===== src/rtl/alu_operand_issue_if.sv =====
// Shared types and the issue-stage port bundle:
// register-read side in, ALU operand side out.
package alu_operand_issue_pkg;

    localparam int unsigned ALU_XLEN = 32;
    localparam int unsigned SHAMT_W  = 5;
    localparam int unsigned RD_W     = 5;

    typedef enum logic [1:0] {
        LOGIC_ADD = 2'd0,
        LOGIC_XOR = 2'd1,
        LOGIC_OR  = 2'd2,
        LOGIC_AND = 2'd3
    } alu_logic_op_t;

    typedef enum logic [1:0] {
        RS1_ZERO = 2'd0,
        RS1_PC   = 2'd1,
        RS1_RF   = 2'd2
    } alu_rs1_op_t;

    typedef enum logic [1:0] {
        RS2_LUI_AUIPC = 2'd0,
        RS2_JAL_JALR  = 2'd1,
        RS2_ARITH_IMM = 2'd2,
        RS2_RF        = 2'd3
    } alu_rs2_op_t;

    typedef struct packed {
        logic [ALU_XLEN:0]   in1;
        logic [ALU_XLEN:0]   in2;
        logic [ALU_XLEN-1:0] shifter_in;
        logic [SHAMT_W-1:0]  shift_amount;
        alu_logic_op_t       logic_op;
        logic                subtract;
        logic                arith;
        logic                lshift;
        logic                shifter_path;
        logic                slt_path;
    } alu_inputs_t;

    typedef struct packed {
        alu_inputs_t     alu;
        logic [RD_W-1:0] rd;
        logic            illegal;
    } issue_entry_t;

endpackage

interface alu_operand_issue_if;
    import alu_operand_issue_pkg::*;

    logic                flush;
    logic                in_valid;
    logic                in_ready;
    logic [31:0]         instr;
    logic [ALU_XLEN-1:0] pc;
    logic [ALU_XLEN-1:0] rs1_data;
    logic [ALU_XLEN-1:0] rs2_data;
    logic                out_valid;
    logic                out_ready;
    alu_inputs_t         alu_in;
    logic [RD_W-1:0]     rd;
    logic                illegal;

    modport slave (
        input  flush, in_valid, instr, pc, rs1_data, rs2_data, out_ready,
        output in_ready, out_valid, alu_in, rd, illegal
    );

    modport master (
        output flush, in_valid, instr, pc, rs1_data, rs2_data, out_ready,
        input  in_ready, out_valid, alu_in, rd, illegal
    );

endinterface


===== src/rtl/alu_operand_issue.sv =====
// RV32I integer issue stage: decodes one instruction per cycle into the ALU
// operand bundle and hands it on through a two-entry skid buffer.
module alu_operand_issue
    import alu_operand_issue_pkg::*;
#(
    parameter int unsigned XLEN  = ALU_XLEN,
    parameter int unsigned DEPTH = 2
) (
    input  logic                 clk,
    input  logic                 rst_n,
    alu_operand_issue_if.slave   bus
);

    typedef enum logic [1:0] {
        EMPTY = 2'd0,
        ONE   = 2'd1,
        TWO   = 2'd2
    } skid_state_t;

    localparam logic [6:0] OPC_LUI    = 7'b0110111;
    localparam logic [6:0] OPC_AUIPC  = 7'b0010111;
    localparam logic [6:0] OPC_JAL    = 7'b1101111;
    localparam logic [6:0] OPC_JALR   = 7'b1100111;
    localparam logic [6:0] OPC_OP_IMM = 7'b0010011;
    localparam logic [6:0] OPC_OP     = 7'b0110011;

    logic [6:0]      opcode;
    logic [2:0]      funct3;
    logic            funct7_5;
    logic [XLEN-1:0] upper_imm;
    logic [XLEN-1:0] arith_imm;

    logic            legal;
    logic            is_arith;
    alu_rs1_op_t     rs1_sel;
    alu_rs2_op_t     rs2_sel;
    logic [XLEN-1:0] op1;
    logic [XLEN-1:0] op2;
    logic            signed_pad;
    issue_entry_t    dec;

    skid_state_t     state_q, state_d;
    logic            in_ready_q, in_ready_d;
    logic            out_valid_q, out_valid_d;
    issue_entry_t    out_q, out_d;
    issue_entry_t    skid_q, skid_d;
    logic            accept;
    logic            consume;

    assign opcode    = bus.instr[6:0];
    assign funct3    = bus.instr[14:12];
    assign funct7_5  = bus.instr[30];
    assign upper_imm = XLEN'({bus.instr[31:12], 12'b0});
    assign arith_imm = {{(XLEN-12){bus.instr[31]}}, bus.instr[31:20]};

    // Opcode -> operand source selection
    always_comb begin
        legal    = 1'b1;
        is_arith = 1'b0;
        rs1_sel  = RS1_RF;
        rs2_sel  = RS2_RF;
        case (opcode)
            OPC_LUI: begin
                rs1_sel = RS1_ZERO;
                rs2_sel = RS2_LUI_AUIPC;
            end
            OPC_AUIPC: begin
                rs1_sel = RS1_PC;
                rs2_sel = RS2_LUI_AUIPC;
            end
            OPC_JAL, OPC_JALR: begin
                rs1_sel = RS1_PC;
                rs2_sel = RS2_JAL_JALR;
            end
            OPC_OP_IMM: begin
                is_arith = 1'b1;
                rs2_sel  = RS2_ARITH_IMM;
            end
            OPC_OP: begin
                is_arith = 1'b1;
            end
            default: legal = 1'b0;
        endcase
    end

    always_comb begin
        case (rs1_sel)
            RS1_ZERO: op1 = '0;
            RS1_PC:   op1 = bus.pc;
            default:  op1 = bus.rs1_data;
        endcase
        case (rs2_sel)
            RS2_LUI_AUIPC: op2 = upper_imm;
            RS2_JAL_JALR:  op2 = XLEN'(4);
            RS2_ARITH_IMM: op2 = arith_imm;
            default:       op2 = bus.rs2_data;
        endcase
    end

    // funct3 flags and bundle assembly; only signed compares get a sign pad
    always_comb begin
        dec        = '0;
        signed_pad = 1'b0;
        dec.rd     = bus.instr[11:7];
        if (is_arith) begin
            case (funct3)
                3'b000: dec.alu.subtract = (opcode == OPC_OP) & funct7_5;
                3'b001: begin
                    dec.alu.shifter_path = 1'b1;
                    dec.alu.lshift       = 1'b1;
                end
                3'b010: begin
                    dec.alu.slt_path = 1'b1;
                    dec.alu.subtract = 1'b1;
                    signed_pad       = 1'b1;
                end
                3'b011: begin
                    dec.alu.slt_path = 1'b1;
                    dec.alu.subtract = 1'b1;
                end
                3'b100: dec.alu.logic_op = LOGIC_XOR;
                3'b101: begin
                    dec.alu.shifter_path = 1'b1;
                    dec.alu.arith        = funct7_5;
                end
                3'b110: dec.alu.logic_op = LOGIC_OR;
                default: dec.alu.logic_op = LOGIC_AND;
            endcase
        end
        dec.alu.in1          = {signed_pad & op1[XLEN-1], op1};
        dec.alu.in2          = {signed_pad & op2[XLEN-1], op2};
        dec.alu.shifter_in   = bus.rs1_data;
        dec.alu.shift_amount = op2[SHAMT_W-1:0];
        if (!legal) begin
            dec.alu     = '0;
            dec.illegal = 1'b1;
        end
    end

    assign accept  = bus.in_valid & in_ready_q;
    assign consume = out_valid_q & bus.out_ready;

    // Skid next-state: output register first, skid entry only when stalled
    always_comb begin
        state_d = state_q;
        out_d   = out_q;
        skid_d  = skid_q;
        case (state_q)
            EMPTY: begin
                if (accept) begin
                    state_d = ONE;
                    out_d   = dec;
                end
            end
            ONE: begin
                if (accept && !consume) begin
                    state_d = TWO;
                    skid_d  = dec;
                end else if (accept && consume) begin
                    out_d = dec;
                end else if (consume) begin
                    state_d = EMPTY;
                end
            end
            TWO: begin
                if (consume) begin
                    state_d = ONE;
                    out_d   = skid_q;
                end
            end
            default: state_d = EMPTY;
        endcase
        if (bus.flush) begin
            state_d = EMPTY;
            out_d   = out_q;
            skid_d  = skid_q;
        end
        out_valid_d = (state_d != EMPTY);
        in_ready_d  = (32'(state_d) < DEPTH);
    end

    always_ff @(posedge clk) begin
        if (!rst_n) begin
            state_q     <= EMPTY;
            in_ready_q  <= 1'b0;
            out_valid_q <= 1'b0;
            out_q       <= '0;
            skid_q      <= '0;
        end else begin
            state_q     <= state_d;
            in_ready_q  <= in_ready_d;
            out_valid_q <= out_valid_d;
            out_q       <= out_d;
            skid_q      <= skid_d;
        end
    end

    assign bus.in_ready  = in_ready_q;
    assign bus.out_valid = out_valid_q;
    assign bus.alu_in    = out_q.alu;
    assign bus.rd        = out_q.rd;
    assign bus.illegal   = out_q.illegal;

endmodule


===== src/flat_wrapper.sv =====
// flat-port wrapper written by rule: the top's interface ports become plain ports
module alu_operand_issue_flat import alu_operand_issue_pkg::*;
#(
    parameter int unsigned XLEN  = ALU_XLEN,
    parameter int unsigned DEPTH = 2
)
  (clk, rst_n, bus_flush, bus_in_valid, bus_instr, bus_pc, bus_rs1_data, bus_rs2_data, bus_out_ready, bus_in_ready, bus_out_valid, bus_alu_in, bus_rd, bus_illegal);
  alu_operand_issue_if bus_i ();
  input  logic clk;
  input  logic rst_n;
  input wire logic [$bits(bus_i.flush)-1:0] bus_flush;
  input wire logic [$bits(bus_i.in_valid)-1:0] bus_in_valid;
  input wire logic [$bits(bus_i.instr)-1:0] bus_instr;
  input wire logic [$bits(bus_i.pc)-1:0] bus_pc;
  input wire logic [$bits(bus_i.rs1_data)-1:0] bus_rs1_data;
  input wire logic [$bits(bus_i.rs2_data)-1:0] bus_rs2_data;
  input wire logic [$bits(bus_i.out_ready)-1:0] bus_out_ready;
  output wire logic [$bits(bus_i.in_ready)-1:0] bus_in_ready;
  output wire logic [$bits(bus_i.out_valid)-1:0] bus_out_valid;
  output wire logic [$bits(bus_i.alu_in)-1:0] bus_alu_in;
  output wire logic [$bits(bus_i.rd)-1:0] bus_rd;
  output wire logic [$bits(bus_i.illegal)-1:0] bus_illegal;
  assign bus_i.flush = bus_flush;
  assign bus_i.in_valid = bus_in_valid;
  assign bus_i.instr = bus_instr;
  assign bus_i.pc = bus_pc;
  assign bus_i.rs1_data = bus_rs1_data;
  assign bus_i.rs2_data = bus_rs2_data;
  assign bus_i.out_ready = bus_out_ready;
  assign bus_in_ready = bus_i.in_ready;
  assign bus_out_valid = bus_i.out_valid;
  assign bus_alu_in = bus_i.alu_in;
  assign bus_rd = bus_i.rd;
  assign bus_illegal = bus_i.illegal;
  alu_operand_issue #(.XLEN(XLEN), .DEPTH(DEPTH)) u_core (.clk(clk), .rst_n(rst_n), .bus(bus_i));
endmodule

===== config.mk =====
export PLATFORM = asap7
export DESIGN_NAME = alu_operand_issue_flat
export DESIGN_NICKNAME = d
export VERILOG_FILES = /design/src/rtl/alu_operand_issue_if.sv /design/src/rtl/alu_operand_issue.sv /design/src/flat_wrapper.sv
export SDC_FILE = /design/constraint.sdc
export NUM_CORES = 1
export LEC_CHECK = 0
export ABC_AREA = 1
export BUFFER_PORTS_ARGS = -buffer_cell BUFx2_ASAP7_75t_R
export CORE_MARGIN = 1
export CORE_UTILIZATION = 50
export CORNER = BC
export CTS_BUF_LIST = BUFx16f_ASAP7_75t_R
export DETAILED_ROUTE_END_ITERATION = 8
export HOLD_SLACK_MARGIN = 8.0
export PLACE_DENSITY = 0.74
export SLEW_MARGIN = 40
export SYNTH_ARGS = -nofsm -noshare
export SYNTH_HDL_FRONTEND = slang
export SYNTH_SLANG_ARGS = --single-unit
export TNS_END_PERCENT = 5

===== constraint.sdc =====
# times in ps, capacitances in fF
create_clock -name clk -period 229 [get_ports clk]
set_input_delay 11.45 -clock clk [delete_from_list [all_inputs] [get_ports clk]]
set_output_delay 11.45 -clock clk [all_outputs]
set_load 0.5 [all_outputs]

==> results of run 1 <==
## state kept, by name (all words and copies together) (netlist names)
register,flops
u_core.skid_q,111
u_core.bus.alu_in,105
u_core.bus.rd,5
u_core.state_q,2
u_core.bus.illegal,1
u_core.bus.in_ready,1
u_core.bus.out_valid,1
## layer usage
layer	GRT usage, %	vias to the layer above	share of wire (%)
M4	2.593	240	11
M6	0	0	0
M5	3.546	2	5.2
M7	0	-	0
M1	-	6062	-
M3	27.25	1132	50
M2	29.15	8384	34
## where the power goes
| group | total, µW | switching, µW | internal (µW) | leakage (µW) |
|---|---|---|---|---|
| Combinational | 573 | 272 | 301 | 0.113 |
| Sequential | 1580 | 24.4 | 1560 | 0.0372 |
| Clock | 1190 | 572 | 619 | 0.00537 |
| Total | 3350 | 868 | 2480 | 0.155 |
## worst max-delay path, stage by stage, from the launching register on
cell and delay (ps):
DFFHQNx1 47, INVx2 12, NOR2x2 12, INVx4 7, BUFx24 23, BUFx16f 27
OR2x2 40, OA21x2 14, AOI21x1 9
## layout by cell type, fill, tap and decap left out
cell        Yosys  final
AOI21x1       175    175
CKINVDCx14      0      1
BUFx12f         2      1
OAI21x1        52     52
AND3x1         55     55
BUFx3          18     23
NAND3x1        33     33
INVx1         173    173
BUFx16f         0     16
BUFx24          0      1
OR2x2           5      5
INVx4           0      1
DFFHQNx2        0      1
NOR2x2          2      3
BUFx2         103    639
NAND2x1       104    104
AO21x1        214    214
BUFx6f          4     28
OAI22x1        10     10
INVx3           0      3
NAND2x2         1      1
OA21x2        154    154
NOR3x1          2      2
AND2x2         39     39
INVx2           5      9
OA211x2         9      9
NOR2x1        102    101
DFFHQNx1      226    225
OR4x1           2      2
## area by class of cell
cell class | count | area share (%)
multi-input cells | 959 | 41.25
flip-flops and latches | 226 | 28.20
inverters | 178 | 3.400
well taps | 140 | 1.747
clock inverters | 9 | 0.3680
repair buffers | 693 | 22.97
clock buffers | 15 | 2.059
## repair_timing
| action | 4_1_cts | 5_1_grt |
|---|---|---|
| hold endpoints to repair | 220 | 23 |
| endpoints found under the setup margin | 0 | 37 |
| resized for setup | 0 | 3 |
| hold buffers | 367 | 22 |
| setup buffers | 0 | 1 |
## Yosys cell counts, types with 4 or more instances
library cell  instances
AND2x2               39
AND3x1               55
AO21x1              214
AOI21x1             175
BUFx2               103
BUFx3                18
BUFx4f                5
BUFx6f                4
DFFHQNx1            226
INVx1               173
INVx2                 5
NAND2x1             104
NAND3x1              33
NOR2x1              102
OA211x2               9
OA21x2              154
OAI21x1              52
OAI22x1              10
OR2x2                 5
## metrics by stage
stage / setup slack, ps / cell area (µm²) / cells / hold slack, ps
after detailed placement: 9.703 / 199.1 / 1805 / 32.89
after global placement: 12.69 / 199.1 / 1805 / 32.79
after global routing: -1.862 / 233.7 / 2220 / 8.096
after CTS: 11.01 / 231.6 / 2196 / -14.70
final: -33.68 / 233.7 / 2220 / 10.80
after floorplan: 17.89 / 180.9 / 1495 / 17.79
## final timing paths
path | startpoint | to
hold / removal | bus_rs1_data[23] | u_core.bus.alu_in[35]
setup / recovery | u_core.state_q[0] | u_core.bus.alu_in[4]
hold reg to reg | u_core.skid_q[11] | u_core.skid_q[11]
setup reg to reg | u_core.state_q[0] | u_core.bus.alu_in[4]
## cells by family (layout without fill, tap and decap cells)
logic type	after synthesis	count (layout)
AND/OR/NAND/NOR	345	345
flip-flops	226	226
AO/OA/AOI/OAI	614	614
buffers and inverters	310	895
==> results by group, run 1 <==
Outcome
  – Status: finished with violations
  – Failing checks: setup timing

Floorplanning
  – # IOs: 251
  – Die Span Y: 21.02 µm
  – Die width: 21.02 µm
  – Die footprint: 441.8 µm²
  – Rows: 70
  – Initial Util: 50.50%
  – Total core area: 358.2 µm²

Detailed routing
  – Post-route M2 wirelength: 1651 µm
  – M3 wire length: 2401 µm
  – Routed wire per std cell: 2.176 µm
  – Vias: 15820
  – Routed length on M4: 524 µm
  – Final wirelength: 4831 µm
  – Drt pass-1 iters: 6
  – DR vias/cell: 7.126
  – ANT nets after route: 0
  – DR DRC count: 0
  – 1st-iter DRT viols: 419

Worst setup path
  – R2R Setup Slk: -34 ps
  – Maximum fanout along the worst path: 87
  – Worst EP required: 275 ps
  – Worst-case reg-to-reg path depth: 8
  – Worst setup EP type: flip-flop
  – Critical Path Start Type: flip-flop
  – Worst Path Class, Setup: reg2reg
  – Arrival time worst endpoint: 308 ps

STA
  – Worst-Margin Slew: 193.6 ps
  – RSZ-0062 raised after global routing: true
  – Fmax: 3807 MHz
  – Max Slew Vio Count: 0
  – Crit share post-route: 114.7%
  – Setup TNS: -769.1 ps
  – Minimum clock period after layout: 262.7 ps
  – Setup WS post-layout: -33.68 ps
  – Rel. slew slack: 39.49%
  – Fin Clk Skew: 5.473 ps
  – Hold Violations, Final: 0
  – Final Setup Violations: 42

Synthesis
  – Compound-Gate Fraction of Synth Area: 35.06%
  – Syn Area/Cell: 0.1210 µm²
  – Simple logic cell fraction of the synthesized area: 18.21%
  – Mapped Cells: 1495
  – Mapped Area: 180.9 µm²
  – Synth top area cells: DFFHQNx1 (36%), AOI21x1 (11%), AO21x1 (10%)
  – Ys flop type: DFFHQNx1
  – Yosys warns: 1
  – Post-synthesis xor/xnor area fraction: 0%
  – Post-synthesis sequential area ratio: 36.43%
  – Post-synthesis adder-cell area fraction: 0%
  – Syn Nets: 1628
  – Combinational family with the most area after synthesis: compound AO/OA/AOI/OAI gates
  – Synth top area share: 36.43%
  – Async S/R FF share, synth: 0%
  – Number of synthesized register bits: 226
  – Area leader, netlist: DFFHQNx1
  – Netlist cell types: 24

Layout
  – Fill cells: 1726
  – Sequential Area: 65.92 µm²
  – Area growth, synth to finish: 29.21%
  – Share of cells above drive strength 1: 44.90%
  – Final core occ: 65.25%
  – Number of diodes: 0
  – Footprint of the multi-input gates: 96.42 µm²
  – Final nets: 2205

Pwr
  – Total power draw: 3345 µW
  – Peak supply drop: 6.754 mV
  – Lkg Pwr: 0.1553 µW
  – Pwr dens: 14310 nW/µm²

Worst hold path
  – HP Class: in2reg
  – Worst Hold Path Cells: 6

CTS
  – CTS Buf Count: 14
  – Clock Sink Count: 226
  – CTS root buffer: BUFx16f
  – Htree depth: 1
  – TritonCTS clock tree: built
  – Clock Pin Slew Worst Setup and Hold Paths: 16 ps
  – Clock Latency Late Sink: 54 ps
  – Clock Path Buffers: 3

Global routing
  – Global-route wire length before repair: 7435 µm
  – GRT Overall Usage: 12.90%
  – Number of global-route vias before repair: 14890
  – Largest net degree at the start of global routing: 155
  – Total congestion overflow: 0

Placed design
  – Count of input and output buffers: 250
  – DP HPWL: 3028 µm
  – Gpl congestion: 0.5949

Flow run
  – Max-Cap Viols: 0
No activity file was read; power rests on OpenSTA's default activity.
==> inputs of run 2 (changes only) <==
--- a/config.mk
+++ b/config.mk
@@ -14,6 +14,7 @@
 export DETAILED_ROUTE_END_ITERATION = 8
 export HOLD_SLACK_MARGIN = 8.0
 export PLACE_DENSITY = 0.74
+export SETUP_SLACK_MARGIN = 40.0
 export SLEW_MARGIN = 40
 export SYNTH_ARGS = -nofsm -noshare
 export SYNTH_HDL_FRONTEND = slang
==> run 2 against run 1 <==
The flow now finishes without violations. Hold slack lost 1.5 ps. Final area down 1.4%. Global-route usage fell by 0.18 points. Die area is the same. Combinational power barely moved. Wire length decreased by 2.4%. Critical path depth rose by 1. Clock skew fell by 0.087 ps. Clock-buffer cell count stayed put. Utilization decreased by 0.92 points. First-iteration DRC count decreased by 47%. Register-to-register slack improved by 45 ps. Largest cell class unchanged.
==> results by group, run 2 (synthesis results as in run 1) <==
Floorplanning
  – Rows: 70 (unchanged)
  – # IOs: 251 (unchanged)
  – Initial Util: 50.50% (unchanged)
  – Die width: 21.02 µm (unchanged)
  – Total core area: 358.2 µm² (unchanged)
  – Die Span Y: 21.02 µm (unchanged)
  – Die footprint: 441.8 µm² (unchanged)

Worst setup path
  – Arrival time worst endpoint: 263 ps (was 308 ps)
  – Max stage delay cell, worst path: DFFHQNx2 (was DFFHQNx1)
  – Worst R2R Start: u_core.state_q[0] (unchanged)
  – Worst-case reg-to-reg path depth: 9 (was 8)
  – WP buf/inv: 3 (was 4)
  – Worst path cell trace: INVx2 -> NOR2x2 -> INVx4 -> AO21x1 -> NAND2x1 -> NOR2x2 -> BUFx10 -> OA21x2 -> OA21x2 (was INVx2 -> NOR2x2 -> INVx4 -> BUFx24 -> BUFx16f -> OR2x2 -> OA21x2 -> AOI21x1)
  – Worst setup EP type: flip-flop (unchanged)
  – R2R Setup Slk: 11 ps (was -34 ps)
  – Worst Path Class, Setup: reg2reg (unchanged)
  – Worst EP required: 274 ps (was 275 ps)
  – Critical Path Start Type: flip-flop (unchanged)
  – Worst path top cell family by delay: compound AO/OA/AOI/OAI gates (was buffers and inverters)
  – Maximum fanout along the worst path: 28 (was 87)
  – Slowest stage delay, CP: 51 ps (was 47 ps)
  – R2R Path End: u_core.bus.alu_in[95] (was u_core.bus.alu_in[4])

Layout
  – Fill cells: 1781 (was 1726)
  – Number of diodes: 0 (unchanged)
  – Most common cell after layout, fill and taps aside: BUFx2 (unchanged)
  – Final nets: 2142 (was 2205)
  – Most frequent cells in the layout: BUFx2 (572), DFFHQNx1 (225), AO21x1 (214) (was BUFx2 (639), DFFHQNx1 (225), AO21x1 (214))
  – Max reg flops: 111 (unchanged)
  – Share of cells above drive strength 1: 42.98% (was 44.90%)
  – Area growth, synth to finish: 27.39% (was 29.21%)
  – Final core occ: 64.33% (was 65.25%)
  – Register with the most flip-flops: u_core.skid_q (unchanged)

STA
  – RSZ-0062 raised after global routing: true (unchanged)
  – Minimum clock period after layout: 217.7 ps (was 262.7 ps)
  – Setup TNS: 0 ps (was -769.1 ps)
  – Fin Clk Skew: 5.386 ps (was 5.473 ps)
  – Final Setup Violations: 0 (was 42)
  – Crit share post-route: 95.05% (was 114.7%)
  – Worst-Margin Slew: 121.8 ps (was 193.6 ps)
  – Rel. slew slack: 61.95% (was 39.49%)
  – Fmax: 4594 MHz (was 3807 MHz)
  – Max Slew Vio Count: 0 (unchanged)
  – Hold Violations, Final: 0 (unchanged)

Worst hold path
  – HP Class: in2reg (unchanged)
  – Hold path start: bus_rs1_data[17] (was bus_rs1_data[23])
  – Worst Hold Path Cells: 6 (unchanged)
  – Worst Hold Endpoint: u_core.bus.alu_in[29] (was u_core.bus.alu_in[35])

Detailed routing
  – M3 wire length: 2315 µm (was 2401 µm)
  – Post-route M2 wirelength: 1622 µm (was 1651 µm)
  – 1st-iter DRT viols: 220 (was 419)
  – DR vias/cell: 7.118 (was 7.126)
  – ANT nets after route: 0 (unchanged)
  – Routed length on M4: 531 µm (was 524 µm)
  – Vias: 15340 (was 15820)
  – Max layer used: M5
  – Drt pass-1 iters: 4 (was 6)
  – DR DRC count: 0 (unchanged)
  – Final wirelength: 4716 µm (was 4831 µm)
  – Routed wire per std cell: 2.188 µm (was 2.176 µm)

Global routing
  – Number of global-route vias before repair: 14610 (was 14890)
  – GRT Overall Usage: 12.71% (was 12.90%)
  – Largest net degree at the start of global routing: 61 (was 155)
  – Total congestion overflow: 0 (unchanged)
  – Global-route wire length before repair: 7311 µm (was 7435 µm)

Pwr
  – Peak supply drop: 7.390 mV (was 6.754 mV)
  – Pwr dens: 14370 nW/µm² (was 14310 nW/µm²)
  – Total power draw: 3312 µW (was 3345 µW)
  – Lkg Pwr: 0.1530 µW (was 0.1553 µW)

CTS
  – Clock Path Buffers: 3 (unchanged)
  – TritonCTS clock tree: built (unchanged)
  – Htree depth: 1 (unchanged)
  – Clock Sink Count: 226 (unchanged)
  – Clock Latency Late Sink: 54 ps (about the same)
  – Clock Pin Slew Worst Setup and Hold Paths: 19 ps (was 16 ps)
  – CTS Buf Count: 14 (unchanged)
  – CTS root buffer: BUFx16f (unchanged)

Flow run
  – Max-Cap Viols: 0 (unchanged)

Outcome
  – Status: finished clean (was finished with violations)

Placed design
  – Count of input and output buffers: 250 (unchanged)
  – Gpl congestion: 0.5808 (was 0.5949)
  – DP HPWL: 2998 µm (was 3028 µm)
==> run 2: cell types whose count changed in the layout (fill, tap and decap cells not counted), moves of 2 or more <==
cell,before,now
INVx1,173,176
BUFx2,639,572
INVx2,9,4
BUFx6f,28,25
BUFx12f,1,6
BUFx3,23,18
BUFx4,0,2
BUFx16f,16,18
==> run 2: repair_timing <==
action	in CTS	in global routing
endpoints found under the hold margin	219	0
setup endpoints to repair	165	173
resized for setup	24	3
hold buffers	322	0
pin swaps	14	14
setup buffers	6	0
cloned	3	4
==> run 2: tightest hold or removal path, stage by stage <==
cell,delay [ps]
BUFx2,11
BUFx2,12
BUFx2,14
NAND2x1,10
AO21x1,13
AOI21x1,7
==> run 2: layout make-up <==
class	instances	area [µm²]	area share, %
inverter	178	7.961	3.455
timing repair buffer	630	50.86	22.07
clock buffer	15	4.811	2.088
tap	140	4.082	1.772
sequential	226	65.92	28.60
clock inverter	7	0.3937	0.1708
multi-input combinational	959	96.42	41.84
==> run 2: metrics by stage <==
step	hold WS [ps]	area [µm²]	cells	worst slack (ps)
after floorplan	17.79	181.0	1495	18.56
after global placement	33.24	198.7	1798	5.465
after detailed placement	33.37	198.7	1798	3.322
after CTS	8.044	229.4	2151	15.84
after global routing	9.055	230.4	2155	5.977
final	9.296	230.4	2155	11.33
==> run 2: worst max-delay path by stage <==
stage / startpoint / to / slack, ps / cells past startpoint
final: u_core.state_q[0] / u_core.bus.alu_in[95] / 11 / 9
after global routing: u_core.state_q[0] / u_core.bus.alu_in[93] / 6 / 9
after CTS: u_core.state_q[0] / u_core.bus.rd[0] / 16 / 10
after detailed placement: u_core.state_q[1] / u_core.bus.alu_in[94] / 3 / 9
after global placement: u_core.state_q[1] / u_core.bus.alu_in[94] / 5 / 9
after floorplan: u_core.state_q[1] / u_core.bus.alu_in[108] / 19 / 10
==> run 2: routing by layer <==
| layer | GRT usage [%] | vias up |
|---|---|---|
| M1 | - | 5934 |
| M2 | 28.64 | 8101 |
| M3 | 26.79 | 1077 |
| M4 | 2.442 | 228 |
| M5 | 3.805 | 0 |
| M6 | 0 | 0 |
| M7 | 0 | - |
==> run 2: power breakdown <==
part | internal (µW) | leakage, µW | switching, µW | total [µW]
registers | 1560 | 0.0371 | 24.1 | 1580
clock network | 609 | 0.00510 | 548 | 1160
logic | 304 | 0.111 | 270 | 574
total | 2470 | 0.153 | 842 | 3310
==> inputs of run 3 (changes only) <==
==> constraint.sdc (replaced) <==
# times in ps, capacitances in fF
create_clock -name clk -period 280 [get_ports clk]
set_input_delay 14 -clock clk [delete_from_list [all_inputs] [get_ports clk]]
set_output_delay 14 -clock clk [all_outputs]
set_load 0.5 [all_outputs]
==> run 3 against run 2 <==
Critical path depth stayed put. Die area stayed put. Clock-buffer cell count is 1 higher.
==> results by group, run 3 (synthesis results as in run 1) <==
Layout
  – Most common cell after layout, fill and taps aside: BUFx2 (unchanged)
  – Max reg flops: 111 (unchanged)
  – Number of diodes: 0 (unchanged)
  – Share of cells above drive strength 1: 41.73% (was 42.98%)
  – Post-Layout Cell Count: 2110 (was 2155)
  – Area growth, synth to finish: 24.07% (was 27.39%)
  – Register with the most flip-flops: u_core.skid_q (unchanged)
  – Final nets: 2097 (was 2142)
  – Most frequent cells in the layout: BUFx2 (549), DFFHQNx1 (225), AO21x1 (214) (was BUFx2 (572), DFFHQNx1 (225), AO21x1 (214))
  – Post-route design area: 224.4 µm² (was 230.4 µm²)

Worst setup path
  – Worst Path Class, Setup: reg2reg (unchanged)
  – Worst R2R Start: u_core.state_q[0] (unchanged)
  – WP depth: 9 (unchanged)
  – Maximum fanout along the worst path: 71 (was 28)
  – Worst EP required: 324 ps (was 274 ps)
  – Worst path cell trace: INVx2 -> NOR2x2 -> INVx4 -> AO21x1 -> NAND2x1 -> NOR2x2 -> BUFx16f -> OA21x2 -> OA21x2 (was INVx2 -> NOR2x2 -> INVx4 -> AO21x1 -> NAND2x1 -> NOR2x2 -> BUFx10 -> OA21x2 -> OA21x2)
  – R2R Path End: u_core.bus.alu_in[100] (was u_core.bus.alu_in[95])
  – R2R Setup Slk: 44 ps (was 11 ps)
  – Max stage delay cell, worst path: DFFHQNx2 (unchanged)
  – WP buf/inv: 3 (unchanged)
  – Worst setup EP type: flip-flop (unchanged)
  – Arrival time worst endpoint: 280 ps (was 263 ps)
  – Worst-case reg-to-reg path depth: 9 (unchanged)
  – Critical Path Start Type: flip-flop (unchanged)
  – Slowest stage delay, CP: 50 ps (was 51 ps)
  – Worst path top cell family by delay: compound AO/OA/AOI/OAI gates (unchanged)

Floorplanning
  – Initial Util: 50.50% (unchanged)
  – Die footprint: 441.8 µm² (unchanged)
  – Die width: 21.02 µm (unchanged)
  – Rows: 70 (unchanged)
  – Total core area: 358.2 µm² (unchanged)
  – Die Span Y: 21.02 µm (unchanged)
  – # IOs: 251 (unchanged)

Global routing
  – Number of global-route vias before repair: 14430 (was 14610)
  – GRT Overall Usage: 12.34% (was 12.71%)
  – Global-route wire length before repair: 7142 µm (was 7311 µm)
  – Total congestion overflow: 0 (unchanged)
  – Largest net degree at the start of global routing: 143 (was 61)

Placed design
  – Gpl congestion: 0.5817 (was 0.5808)
  – Post-placement cell count: 1787 (was 1798)
  – Count of input and output buffers: 250 (unchanged)
  – DP Area: 196.6 µm² (was 198.7 µm²)
  – DP HPWL: 2909 µm (was 2998 µm)

STA
  – Minimum clock period after layout: 236.5 ps (was 217.7 ps)
  – Fmax: 4229 MHz (was 4594 MHz)
  – Hold Violations, Final: 0 (unchanged)
  – Fin Clk Skew: 5.101 ps (was 5.386 ps)
  – Final Setup Violations: 0 (unchanged)
  – Max Slew Vio Count: 0 (unchanged)
  – Final hold slack: 9.280 ps (was 9.296 ps)
  – Crit share post-route: 84.45% (was 95.05%)
  – Setup TNS: 0 ps (unchanged)
  – Rel. slew slack: 43.76% (was 61.95%)
  – RSZ-0062 raised after global routing: false (was true)
  – Worst-Margin Slew: 180.0 ps (was 121.8 ps)

Pwr
  – Comb power frac: 16.5% (was 17.3%)
  – Lkg Pwr: 0.1448 µW (was 0.1530 µW)
  – Seq pwr share: 47.7% (was 47.8%)
  – Peak supply drop: 6.047 mV (was 7.390 mV)
  – Psw: 680.2 µW (was 842.3 µW)
  – Sw Share: 25.06% (was 25.43%)
  – Internal: 2034 µW (was 2470 µW)
  – Clk pwr share: 35.8% (was 34.9%)
  – Total power draw: 2715 µW (was 3312 µW)
  – Pwr dens: 12100 nW/µm² (was 14370 nW/µm²)

Detailed routing
  – ANT nets after route: 0 (unchanged)
  – Drt pass-1 iters: 5 (was 4)
  – Routed length on M4: 512 µm (was 531 µm)
  – DR vias/cell: 7.146 (was 7.118)
  – Final wirelength: 4581 µm (was 4716 µm)
  – Routed wire per std cell: 2.171 µm (was 2.188 µm)
  – Max layer used: M5 (unchanged)
  – 1st-iter DRT viols: 323 (was 220)
  – Vias: 15080 (was 15340)
  – DR DRC count: 0 (unchanged)
  – Post-route M2 wirelength: 1613 µm (was 1622 µm)
  – M3 wire length: 2217 µm (was 2315 µm)

Worst hold path
  – Worst Hold Endpoint: u_core.bus.alu_in[76] (was u_core.bus.alu_in[29])
  – Worst Hold Path Cells: 6 (unchanged)
  – Hold path start: bus_instr[31] (was bus_rs1_data[17])
  – HP Class: in2reg (unchanged)

CTS
  – Clock Pin Slew Worst Setup and Hold Paths: 13 ps (was 19 ps)
  – Clock Sink Count: 226 (unchanged)
  – CTS root buffer: BUFx16f (unchanged)
  – Clock Latency Late Sink: 53 ps (was 54 ps)
  – Clock Path Buffers: 3 (unchanged)
  – TritonCTS clock tree: built (unchanged)
  – CTS Buf Count: 14 (unchanged)
  – Htree depth: 1 (unchanged)

Outcome
  – Status: finished clean (unchanged)

Flow run
  – Max-Cap Viols: 0 (unchanged)
run 3: cell count changes in the layout (fill, tap and decap cells not counted), sizes merged:
cell,change
BUF,-44
INV,-1
run 3: per-layer routing:
metal / up-vias / track usage, %
M2: 7997 / 28.31
M7: - / 0
M5: 0 / 3.713
M4: 224 / 2.522
M6: 0 / 0
M3: 1014 / 25.47
M1: 5844 / -
run 3: final cells by class:
class                      instances  area [µm²]
fill                            1848       133.8
multi-input combinational        959       96.42
sequential                       226       65.92
timing repair buffer             585       44.60
inverter                         178       7.961
clock buffer                      16       5.132
tap                              140       4.082
clock inverter                     6      0.3208
run 3: worst max path at each step:
| stage | end | from | slack, ps |
|---|---|---|---|
| detailed placement | u_core.bus.alu_in[105] | u_core.state_q[1] | 35 |
| floorplan | u_core.bus.alu_in[82] | u_core.state_q[1] | 69 |
| global route | u_core.bus.alu_in[56] | u_core.state_q[1] | 40 |
| global placement | u_core.bus.alu_in[105] | u_core.state_q[1] | 35 |
| finish | u_core.bus.alu_in[100] | u_core.state_q[0] | 44 |
| CTS | u_core.bus.alu_in[4] | u_core.state_q[1] | 41 |
run 3: per-stage QoR:
step / worst slack [ps] / util, %
3_5_place_dp: 34.96 / 54.89
4_1_cts: 40.81 / 62.51
5_1_grt: 40.28 / 62.65
3_3_place_gp: 35.26 / 54.89
2_1_floorplan: 68.89 / -
6_report: 43.53 / 62.65
run 3: worst reg2reg max path: cells and delay by family (launching register included):
kind,cells,stage delay (ps)
flops,1,50
buf+inv,3,51
compound gates,3,82
simple gates,3,44
run 3: what timing repair did:
| action | 4_1_cts | 5_1_grt |
|---|---|---|
| pin swaps | 0 | 4 |
| gates resized for setup | 1 | 6 |
| cloned | 0 | 1 |
| setup buffers | 0 | 1 |
| setup endpoints to repair | 60 | 97 |
| hold buffers | 299 | 0 |
| hold endpoints to repair | 217 | 0 |
run 3: power by group through the flow:
stage | sequential (µW) | clock [µW] | combinational (µW)
6_report | 1290 | 973 | 447
5_1_grt | 1290 | 1010 | 467
4_1_cts | 1300 | 976 | 443
3_5_place_dp | 1330 | 0 | 360
3_3_place_gp | 1330 | 0 | 358
2_1_floorplan | 1330 | 0 | 251
